## src/rtl/msg_frame_parser.sv

```systemverilog
// Message frame parser: finds HDR0/HDR1 framed messages on the receive
// byte stream, checks length and checksum, streams payload, keeps stats.
module msg_frame_parser #(
    parameter logic [7:0] HDR0        = 8'h55,
    parameter logic [7:0] HDR1        = 8'hAA,
    parameter int         MAX_LEN     = 1024,
    parameter int         TIMEOUT_CYC = 4096
) (
    input  logic        clk,
    input  logic        rst_n,
    input  logic        rd_data_vld_i,
    input  logic [7:0]  rd_data_i,
    output logic        cmd_start_o,
    output logic [15:0] cmd_id_o,
    output logic [15:0] cmd_len_o,
    output logic        pld_vld_o,
    output logic [7:0]  pld_data_o,
    output logic        pld_last_o,
    output logic        frame_ok_o,
    output logic        frame_err_o,
    output logic [1:0]  err_code_o,
    output logic [15:0] frame_cnt_o,
    output logic [15:0] err_cnt_o
);

    localparam int          TW        = $clog2(TIMEOUT_CYC + 1);
    localparam logic [TW-1:0] TMO_END = TW'(TIMEOUT_CYC - 1);
    localparam logic [15:0] MAX_LEN_W = 16'(MAX_LEN);

    localparam logic [1:0] ERR_SUM = 2'd1;
    localparam logic [1:0] ERR_LEN = 2'd2;
    localparam logic [1:0] ERR_TMO = 2'd3;

    typedef enum logic [2:0] {
        IDLE,
        HEAD,
        CMDH,
        CMDL,
        LENH,
        LENL,
        PLD,
        SUM
    } state_t;

    state_t        state_q;
    logic [7:0]    cmd_h_q;
    logic [7:0]    cmd_l_q;
    logic [7:0]    len_h_q;
    logic [7:0]    sum_q;
    logic [15:0]   pld_cnt_q;
    logic [TW-1:0] tmo_q;

    logic [15:0] len_in;
    logic [15:0] pld_cnt_nxt;

    assign len_in      = {len_h_q, rd_data_i};
    assign pld_cnt_nxt = pld_cnt_q + 16'd1;

    function automatic logic [15:0] sat_inc(input logic [15:0] v);
        return (v == 16'hFFFF) ? v : v + 16'd1;
    endfunction

    // Frame state machine with registered outputs, checksum, timeout and stats
    always_ff @(posedge clk or negedge rst_n) begin
        if (!rst_n) begin
            state_q     <= IDLE;
            cmd_h_q     <= '0;
            cmd_l_q     <= '0;
            len_h_q     <= '0;
            sum_q       <= '0;
            pld_cnt_q   <= '0;
            tmo_q       <= '0;
            cmd_start_o <= 1'b0;
            cmd_id_o    <= '0;
            cmd_len_o   <= '0;
            pld_vld_o   <= 1'b0;
            pld_data_o  <= '0;
            pld_last_o  <= 1'b0;
            frame_ok_o  <= 1'b0;
            frame_err_o <= 1'b0;
            err_code_o  <= '0;
            frame_cnt_o <= '0;
            err_cnt_o   <= '0;
        end else begin
            cmd_start_o <= 1'b0;
            pld_vld_o   <= 1'b0;
            pld_last_o  <= 1'b0;
            frame_ok_o  <= 1'b0;
            frame_err_o <= 1'b0;
            if (rd_data_vld_i) begin
                tmo_q <= '0;
                unique case (state_q)
                    IDLE: begin
                        if (rd_data_i == HDR0)
                            state_q <= HEAD;
                    end
                    HEAD: begin
                        if (rd_data_i == HDR1) begin
                            state_q <= CMDH;
                            sum_q   <= '0;
                        end else if (rd_data_i != HDR0) begin
                            state_q <= IDLE;
                        end
                    end
                    CMDH: begin
                        cmd_h_q <= rd_data_i;
                        sum_q   <= sum_q + rd_data_i;
                        state_q <= CMDL;
                    end
                    CMDL: begin
                        cmd_l_q <= rd_data_i;
                        sum_q   <= sum_q + rd_data_i;
                        state_q <= LENH;
                    end
                    LENH: begin
                        len_h_q <= rd_data_i;
                        sum_q   <= sum_q + rd_data_i;
                        state_q <= LENL;
                    end
                    LENL: begin
                        sum_q     <= sum_q + rd_data_i;
                        pld_cnt_q <= '0;
                        if (len_in > MAX_LEN_W) begin
                            frame_err_o <= 1'b1;
                            err_code_o  <= ERR_LEN;
                            err_cnt_o   <= sat_inc(err_cnt_o);
                            state_q     <= IDLE;
                        end else begin
                            cmd_start_o <= 1'b1;
                            cmd_id_o    <= {cmd_h_q, cmd_l_q};
                            cmd_len_o   <= len_in;
                            state_q     <= (len_in == 16'd0) ? SUM : PLD;
                        end
                    end
                    PLD: begin
                        sum_q      <= sum_q + rd_data_i;
                        pld_vld_o  <= 1'b1;
                        pld_data_o <= rd_data_i;
                        pld_cnt_q  <= pld_cnt_nxt;
                        if (pld_cnt_nxt == cmd_len_o) begin
                            pld_last_o <= 1'b1;
                            state_q    <= SUM;
                        end
                    end
                    SUM: begin
                        if (rd_data_i == sum_q) begin
                            frame_ok_o  <= 1'b1;
                            frame_cnt_o <= sat_inc(frame_cnt_o);
                        end else begin
                            frame_err_o <= 1'b1;
                            err_code_o  <= ERR_SUM;
                            err_cnt_o   <= sat_inc(err_cnt_o);
                        end
                        state_q <= IDLE;
                    end
                    default: state_q <= IDLE;
                endcase
            end else if (state_q != IDLE) begin
                if (tmo_q == TMO_END) begin
                    frame_err_o <= 1'b1;
                    err_code_o  <= ERR_TMO;
                    err_cnt_o   <= sat_inc(err_cnt_o);
                    tmo_q       <= '0;
                    state_q     <= IDLE;
                end else begin
                    tmo_q <= tmo_q + TW'(1);
                end
            end
        end
    end

endmodule

```

## config.mk

```make
export PLATFORM = asap7
export DESIGN_NAME = msg_frame_parser
export DESIGN_NICKNAME = d
export VERILOG_FILES = /design/src/rtl/msg_frame_parser.sv
export SDC_FILE = /design/constraint.sdc
export NUM_CORES = 1
export LEC_CHECK = 0
export BUFFER_PORTS_ARGS = -buffer_cell BUFx2_ASAP7_75t_R
export CORE_UTILIZATION = 30
export CORNER = BC
export CTS_CLUSTER_SIZE = 25
export DETAILED_ROUTE_END_ITERATION = 8
export GPL_TIMING_DRIVEN = 1
export REMOVE_ABC_BUFFERS = 1
export SLEW_MARGIN = 15
export SYNTH_ARGS = -nofsm -noshare
export SYNTH_HDL_FRONTEND = slang
export SYNTH_SLANG_ARGS = --single-unit
```

## constraint.sdc

```tcl
# times in ps, capacitances in fF
create_clock -name clk -period 310 [get_ports clk]
set_clock_uncertainty 20 [all_clocks]
set_input_delay 15.5 -clock clk [delete_from_list [all_inputs] [get_ports clk]]
set_output_delay 15.5 -clock clk [all_outputs]
set_load 2 [all_outputs]
```

==> results.txt, run 1 <==
Wire per inst: 1.925 µm
Yosys reg bits: 143
Total gr overflow: 0
Post-CTS sizing: 0
Number of global-route vias before repair: 7015
Finished Layout Cells: 1186
Critical Path Max Stage Delay: 44 ps
Critical path cell sequence: OR3x1 -> OR4x2 -> OR5x1 -> AND2x2 -> OR3x2 -> INVx4 -> OAI21x1 -> BUFx6f -> OR5x1 -> XNOR2x2
Die Footprint: 445.5 µm²
HPWL Detailed: 1522 µm
Global-route wire length before repair: 3609 µm
Proportion of layout cells with a drive suffix above 1: 35.95%
Final RePlAce weighted congestion: 0.5532
Starting density of the core: 30.40%
Syn Area/Cell: 0.1486 µm²
Final period utilization: 98.12%
Clock Tree Buf Depth: 2
Post-route cell area: 137.1 µm²
Synth Instances: 737
Final WL: 2283 µm
CTS tree: built
RSZ-0062 raised after global routing: yes
Crit path DAT: 333 ps
DR pass1 iterations: 3
Static power due to leakage: 74.54 nW
GRT Util Overall: 6.261%
Sink Count: 143
H-tree levels: 4
CP endpoint kind: register
IO Count: 90
Final hold violation count: 0
N_diodes: 0
Fmax: 3287 MHz
DRT iter0 DRCs: 124
Final ANT Viol Nets: 0
Port bufs: 89
Most used DFF post-synth: DFFASRHQNx1
Worst Hold Class: input pin to register
Max cap viols: 0
Synth cell count leaders: 143 x DFFASRHQNx1, 114 x INVx1, 60 x AO21x1, 47 x XNOR2x2, 40 x NOR2x1
Peak VDD IR: 5.145 mV
DR vias: 7517
Period minus WS final: 304.2 ps
Largest net degree at the start of global routing: 68
Worst rel slew slack: 59.68%
Crit path max fanout: 8
Die width: 21.11 µm
Die Span Y: 21.11 µm
DR vias/cell: 6.338
Buffer type at the clock tree root: BUFx4
Startpoint types: register
Worst-path clk slew: 13 ps
Fillers: 1740
Yosys top cell area share: 49.49%
Status: complete, no violations
Crit-path most repeated cell: OR5x1
Dpl cell area: 126.5 µm²
Critical Path RT: 339 ps
DRC viols: 0
Clock latency on the worst-skew pair: 65 ps
Crit Path Category: register to register
Slew @ Worst Pin: 129.0 ps
Final core utilization: 38.04%
Synth unique cells: 38
Dpl cells: 1104
Core footprint: 360.3 µm²
Final Max Slew Viols: 0
Synthesized cell area: 109.5 µm²
Yosys warns: 1
Top cell type by total area after synthesis: DFFASRHQNx1
FP Rows: 70
Final setup fails: 0
Area contributors post-synth: DFFASRHQNx1 49%, XNOR2x2 6.9%, AO21x1 4.8%
Total CTS buffers: 17
Power Density: 18490 nW/µm²
Most frequent cell after synthesis: DFFASRHQNx1
Register area share after synthesis: 49.49%
Slowest stage cell on the critical path: DFFASRHQNx1
Layout area overhead: 25.13%
FFs w/ async S/R, synth: 100.0%
Nets: 1047
## cell families after synthesis
| kind of cell | after synthesis | synth area share [%] |
|---|---|---|
| other | 1 | 0.03994 |
| and+or+nand+nor | 230 | 19.66 |
| adders and majority gates | 7 | 1.038 |
| AOI/OAI and AO/OA | 141 | 13.25 |
| xor gates and xnor gates | 62 | 9.105 |
| buffers and inverters | 153 | 7.415 |
| DFF | 143 | 49.49 |
## layer usage
layer	GRT usage, %	routed length [µm]	vias up
M1	-	-	2835
M2	14.18	905	4285
M3	12.61	1133	321
M4	1.867	174	76
M5	1.953	69	0
M6	0	0	0
M7	0	0	-
## layout by cell type (no fill, tap or decap), types with 6 or more instances in the layout
master       count
TIEHIx1        143
INVx1          114
BUFx10          16
OR5x1           10
NAND2x1         33
XOR2x2          13
OR3x4            6
AO21x1          60
NOR2x1          40
OA21x2          36
OR3x1           25
AND4x1          11
AND2x2          37
OR4x1           17
OAI21x1         23
BUFx2          133
BUFx3           35
AND3x1          27
DFFASRHQNx1    143
OR2x2           11
XNOR2x2         47
## final cells by class
type                            count  area, µm²  share of cell area, %
Sequential cell                   143      54.21                  39.55
Multi-Input combinational cell    440      47.15                  34.40
Timing Repair Buffer              172      13.34                  9.734
Tie cell                          143      6.255                  4.564
Inverter                          116      5.132                  3.745
Tap cell                          140      4.082                  2.979
Clock buffer                       18      3.601                  2.628
Clock inverter                     14      3.281                  2.394
## flip-flops by register name (all words and copies together) (netlist names), 2 cells and up
name         cells
cmd_h_q          8
cmd_id_o        16
cmd_l_q          8
cmd_len_o       16
err_cnt_o       16
err_code_o       2
frame_cnt_o     16
len_h_q          8
pld_cnt_q       16
pld_data_o       8
state_q          3
sum_q            8
tmo_q           13
## metrics by stage
stage	TNS [ps]	power, mW	hold slack, ps	setup slack [ps]
2_1_floorplan	-983.1	1.587	-21.40	-73.38
3_3_place_gp	0	1.795	7.593	6.868
3_5_place_dp	0	1.801	7.826	5.357
4_1_cts	0	2.547	0.7428	1.795
5_1_grt	-5.098	2.619	0.4657	-1.239
6_report	0	2.534	0.5499	5.813
## worst paths after layout
path                       cells after the start  slack (ps)            start              end
setup / recovery                              10           6         tmo_q[4]     err_cnt_o[7]
hold / removal                                 5         0.5     rd_data_i[7]       cmd_l_q[7]
setup reg to reg                              10           6         tmo_q[4]     err_cnt_o[7]
hold reg to reg                                1          20  frame_cnt_o[15]  frame_cnt_o[15]
max in group asynchronous                      6         222            rst_n    err_cnt_o[10]
min in group asynchronous                      6         0.6            rst_n         sum_q[5]
## critical path, delay by kind of cell, from the launching register on
family / cells / cell delay, ps
XOR/XNOR: 1 / 22
AO/OA/AOI/OAI: 1 / 10
buffers and inverters: 2 / 23
flip-flops: 1 / 44
AND/OR/NAND/NOR: 6 / 168
## repair_timing
action	4_1_cts	5_1_grt
endpoints found under the hold margin	187	0
setup buffers	0	5
hold buffers	44	0
endpoints found under the setup margin	0	7
## where the power goes
| part | switching (mW) | leakage, nW | internal, mW |
|---|---|---|---|
| combinational | 0.399 | 54.1 | 0.492 |
| clock | 0.347 | 4.78 | 0.368 |
| sequential | 0.136 | 15.7 | 0.791 |
| total | 0.882 | 74.5 | 1.65 |
Note: power is estimated with default switching activity, not from simulation.
==> inputs of run 2 (changes only) <==
Settings changed: PLACE_DENSITY_LB_ADDON set to 0.12.
Clock period 310 ps to 394 ps, I/O delays scaled along.
==> run 2 against run 1 <==
  * Register-to-register slack improved by 35 ps
  * Core utilization is 1.4 points lower
  * Combinational power down 26%
  * Clock-buffer cell count rose by 2
  * Sequential power shrank 20%
  * Clock power down 28%
  * Fmax decreased by 14%
  * Final cell count is 2.8% lower
  * Global-route usage is 0.10 points higher
  * Critical path depth shrank 1
  * Largest cell class unchanged
  * Highest routed layer unchanged
==> results.txt, run 2 (synthesis results as in run 1) <==
Status: complete, no violations
Final ANT Viol Nets: 0 (unchanged)
Final WL: 2302 µm (+0.83%)
Crit path max fanout: 16 (+8)
Final hold violation count: 0 (unchanged)
Core footprint: 360.3 µm² (unchanged)
Highest-count cells in the layout ignoring fill and taps: 143 x DFFASRHQNx1, 143 x TIEHIx1, 131 x BUFx2
Wire per inst: 1.997 µm (+3.7%)
DR vias: 7241 (-3.7%)
Final RePlAce weighted congestion: 0.5517 (-0.27%)
Clock Tree Buf Depth: 2 (unchanged)
Worst-path clk slew: 13 ps (about the same)
Die Footprint: 445.5 µm² (unchanged)
Final period utilization: 89.52% (-8.6 points)
DR vias/cell: 6.280 (-0.91%)
Sink Count: 143 (unchanged)
HPWL Detailed: 1528 µm (+0.43%)
Layout area overhead: 20.38%
Critical Path Max Stage Delay: 52 ps (+8 ps)
Final Max Slew Viols: 0 (unchanged)
Nets: 1014 (-3.2%)
Max cap viols: 0 (unchanged)
Worst rel slew slack: 36.92% (-23 points)
Die width: 21.11 µm (unchanged)
Critical path cell sequence: OR3x2 -> OR4x2 -> OR5x1 -> AND2x2 -> OR3x2 -> INVx4 -> OAI21x1 -> OR3x4 -> XNOR2x2
DR pass1 iterations: 4 (+1)
Number of global-route vias before repair: 6644 (-5.3%)
Worst Hold Class: input pin to register
IO Count: 90 (unchanged)
RSZ-0062 raised after global routing: no
Power Density: 14530 nW/µm² (-21%)
Largest net degree at the start of global routing: 70 (+2.9%)
Port bufs: 89 (unchanged)
Setup TNS: 0 ps (unchanged)
CTS tree: built
Fmax: 2835 MHz (-14%)
Critical Path RT: 422 ps (+83 ps)
N_diodes: 0 (unchanged)
Crit-path most repeated cell: OR3x2
Buffer type at the clock tree root: BUFx4
Peak VDD IR: 3.538 mV (-31%)
Die Span Y: 21.11 µm (unchanged)
Static power due to leakage: 69.46 nW (-6.8%)
Global-route wire length before repair: 3571 µm (-1.1%)
Slew @ Worst Pin: 201.9 ps (+72.83 ps)
DRT iter0 DRCs: 147 (+19%)
Hold Slack: 2.946 ps (+2.397 ps)
Starting density of the core: 30.40% (unchanged)
Post-CTS sizing: 0 (unchanged)
Period minus WS final: 352.7 ps (+48.52 ps)
Startpoint types: register
Pwr Total: 1.916 mW (-24%)
CP endpoint kind: register
Crit Path Category: register to register
Slowest stage cell on the critical path: DFFASRHQNx1
Clock latency on the worst-skew pair: 65 ps (about the same)
GRT Util Overall: 6.361% (+0.10 points)
Total CTS buffers: 17 (unchanged)
FP Rows: 70 (unchanged)
Final setup fails: 0 (unchanged)
Total gr overflow: 0 (unchanged)
H-tree levels: 4 (unchanged)
DRC viols: 0 (unchanged)
Crit path DAT: 380 ps (+47 ps)
Proportion of layout cells with a drive suffix above 1: 33.86% (-2.1 points)
## run 2: layer usage
| layer | wire length, µm | share of wire (%) | global-route usage, % | up-vias |
|---|---|---|---|---|
| M7 | 0 | 0 | 0 | - |
| M6 | 0 | 0 | 0 | 0 |
| M5 | 67 | 2.9 | 2.070 | 0 |
| M4 | 112 | 4.9 | 1.773 | 80 |
| M3 | 1117 | 49 | 12.44 | 244 |
| M2 | 1005 | 44 | 14.89 | 4147 |
| M1 | - | - | - | 2770 |
## run 2: final cells by class
cell class | count | area [µm²]
inverters | 116 | 5.132
repair buffers | 139 | 10.28
fillers | 1823 | 228.4
clock buffers | 20 | 3.689
well taps | 140 | 4.082
multi-input cells | 440 | 47.15
clock inverters | 12 | 1.050
tie cells | 143 | 6.255
flip-flops and latches | 143 | 54.21
## run 2: power by group
part | leakage (nW) | total [mW] | switching [mW] | internal, mW
Clock | 4.23 | 0.514 | 0.238 | 0.276
Combinational | 49.5 | 0.661 | 0.294 | 0.366
Sequential | 15.7 | 0.740 | 0.117 | 0.624
## run 2: critical path, delay by kind of cell (launching register included)
kind	cells	cell delay, ps
and+or+nand+nor	6	196
DFF	1	52
AOI/OAI and AO/OA	1	36
xor gates and xnor gates	1	21
buffers and inverters	1	8
## run 2: path summary, 6_finish.rpt
path | end | slack, ps | from | depth (start not counted)
max reg2reg | err_cnt_o[9] | 41 | tmo_q[0] | 9
min in group asynchronous | cmd_len_o[14] | 9 | rst_n | 7
max in group asynchronous | cmd_id_o[13] | 269 | rst_n | 7
min reg2reg | frame_cnt_o[15] | 20 | frame_cnt_o[15] | 1
max | err_cnt_o[9] | 41 | tmo_q[0] | 9
min | cmd_h_q[2] | 3 | rd_data_i[2] | 5
## run 2: per-stage QoR
step | setup WS [ps] | cells | utilization [%] | instance area (µm²)
after CTS | 40.98 | 1153 | 36.60 | 131.8
after floorplan | 10.62 | 842 | - | 112.7
after detailed placement | 44.33 | 1080 | 34.45 | 124.1
after global routing | 32.30 | 1153 | 36.60 | 131.8
after global placement | 46.68 | 1080 | 34.45 | 124.1
final | 41.30 | 1153 | 36.60 | 131.8
## run 2: timing repair
item,4_1_cts,5_1_grt
endpoints found under the hold margin,167,0
setup buffers,0,0
setup endpoints to repair,0,0
hold buffers,41,0
==> inputs of run 3 (changes only) <==
==> constraint.sdc (replaced) <==
# times in ps, capacitances in fF
create_clock -name clk -period 370 [get_ports clk]
set_clock_uncertainty 20 [all_clocks]
set_input_delay 55.5 -clock clk [delete_from_list [all_inputs] [get_ports clk]]
set_output_delay 55.5 -clock clk [all_outputs]
set_load 2 [all_outputs]
==> run 3 against run 2 <==
  * Clock power increased by 10%
  * Clock-buffer cell count is 1 lower
  * Final area decreased by 0.93%
  * Via count down 1.6%
  * Core utilization is 0.34 points lower
  * Critical path type unchanged
  * Critical endpoint is now err_cnt_o[5]
  * Highest routed layer unchanged
==> results.txt, run 3 (synthesis results as in run 1) <==
Slew @ Worst Pin: 141.8 ps (-60.06 ps)
Static power due to leakage: 68.25 nW (-1.7%)
Global-route wire length before repair: 3532 µm (-1.1%)
CP endpoint kind: register
Proportion of layout cells with a drive suffix above 1: 31.98% (-1.9 points)
DR vias: 7126 (-1.6%)
Crit path DAT: 381 ps (about the same)
Final setup fails: 0 (unchanged)
Fmax: 2835 MHz (about the same)
Starting density of the core: 30.40% (unchanged)
Crit path max fanout: 16 (unchanged)
Die Span Y: 21.11 µm (unchanged)
DRT iter0 DRCs: 109 (-26%)
Clock Tree Buf Depth: 2 (unchanged)
Startpoint types: register
Final ANT Viol Nets: 0 (unchanged)
Pwr Total: 2.039 mW (+6.4%)
HPWL Detailed: 1556 µm (+1.8%)
Fin worst setup slack: 17.26 ps (-24.03 ps)
DRC viols: 0 (unchanged)
DR vias/cell: 6.334 (+0.86%)
Final Max Slew Viols: 0 (unchanged)
FP Rows: 70 (unchanged)
Total CTS buffers: 17 (unchanged)
Worst-path clk slew: 12 ps (about the same)
Critical Path RT: 399 ps (-23 ps)
CTS tree: built
Worst rel slew slack: 55.68% (+19 points)
Total gr overflow: 0 (unchanged)
Crit Path Category: register to register
DR pass1 iterations: 4 (unchanged)
Largest net degree at the start of global routing: 52 (-26%)
Final hold violation count: 0 (unchanged)
Port bufs: 89 (unchanged)
H-tree levels: 4 (unchanged)
Sink Count: 143 (unchanged)
Buffer type at the clock tree root: BUFx4
Nets: 986 (-2.8%)
Wire per inst: 1.974 µm (-1.1%)
Highest-count cells in the layout ignoring fill and taps: 143 x DFFASRHQNx1, 143 x TIEHIx1, 114 x INVx1
Die Footprint: 445.5 µm² (unchanged)
GRT Util Overall: 6.223% (-0.14 points)
RSZ-0062 raised after global routing: no
Post-Place Setup Slack: 20.89 ps (-23.44 ps)
Worst Hold Class: input pin to register
Final RePlAce weighted congestion: 0.5452 (-1.2%)
Clock latency on the worst-skew pair: 64 ps (about the same)
IO Count: 90 (unchanged)
Power Density: 15610 nW/µm² (+7.4%)
Finished Layout Cells: 1125 (-2.4%)
Peak VDD IR: 3.981 mV (+13%)
N_diodes: 0 (unchanged)
Dpl cells: 1083 (+0.28%)
Die width: 21.11 µm (unchanged)
Setup TNS: 0 ps (unchanged)
# Post-CTS Setup Buffers: 0 (unchanged)
Number of global-route vias before repair: 6699 (+0.83%)
Core footprint: 360.3 µm² (unchanged)
Layout area overhead: 19.26%
Status: complete, no violations
Final WL: 2221 µm (-3.5%)
Final core utilization: 36.26% (-0.34 points)
Period minus WS final: 352.7 ps (+0.03240 ps)
Final period utilization: 95.33% (+5.8 points)
Max cap viols: 0 (unchanged)
## run 3: changes by cell type in the layout (fill, tap and decap cells not counted), sizes merged
cell     before  now
BUF         159  130
CKINVDC       0    3
INV         128  126
## run 3: worst paths after layout
path                       slack, ps        endpoint     startpoint  cells past startpoint
max in group asynchronous        243  frame_cnt_o[9]          rst_n                      4
max                               17    err_cnt_o[5]       tmo_q[0]                      9
max reg2reg                       17    err_cnt_o[5]       tmo_q[0]                      9
min in group asynchronous          5    pld_cnt_q[1]          rst_n                      3
min reg2reg                       20   err_cnt_o[15]  err_cnt_o[15]                      1
min                                4      state_q[1]  rd_data_vld_i                      2
## run 3: area by class of cell
| class | instances | area [µm²] |
|---|---|---|
| sequential | 143 | 54.21 |
| inverter | 116 | 5.132 |
| tap | 140 | 4.082 |
| clock inverter | 13 | 1.895 |
| tie | 143 | 6.255 |
| timing repair buffer | 111 | 8.281 |
| clock buffer | 19 | 3.616 |
| fill | 1827 | 229.7 |
| multi-input combinational | 440 | 47.15 |
## run 3: stage by stage
step,area [µm²],hold WS (ps)
floorplan,112.7,17.77
global placement,124.4,20.18
detailed placement,124.4,20.06
CTS,130.6,0.2376
global route,130.6,0.3889
finish,130.6,4.067
## run 3: metal layers
metal  global-route usage, %  part of all wire (%)  up-vias  wire length (µm)
M1                         -                     -     2713                 -
M3                     12.01                    48      251              1056
M6                         0                     0        0                 0
M4                     1.627                   4.4       77                98
M5                     2.061                   2.9        0                64
M2                     14.84                    45     4085              1001
M7                         0                     0        -                 0
## run 3: where the power goes
| part | switching, mW | total [mW] | internal (mW) |
|---|---|---|---|
| clock network | 0.271 | 0.567 | 0.296 |
| logic | 0.308 | 0.683 | 0.376 |
| registers | 0.126 | 0.789 | 0.663 |
| total | 0.704 | 2.04 | 1.33 |
## run 3: critical path: stages (launching register included)
cell	delay, ps
DFFASRHQNx1	52
OR3x2	34
OR4x2	39
OR5x1	34
AND2x2	17
OR3x2	30
INVx4	9
OAI21x1	35
OR3x4	43
XNOR2x2	21
## run 3: what timing repair did
action	in CTS	in global routing
hold endpoints to repair	63	0
hold buffers	10	0
gates resized for setup	0	0
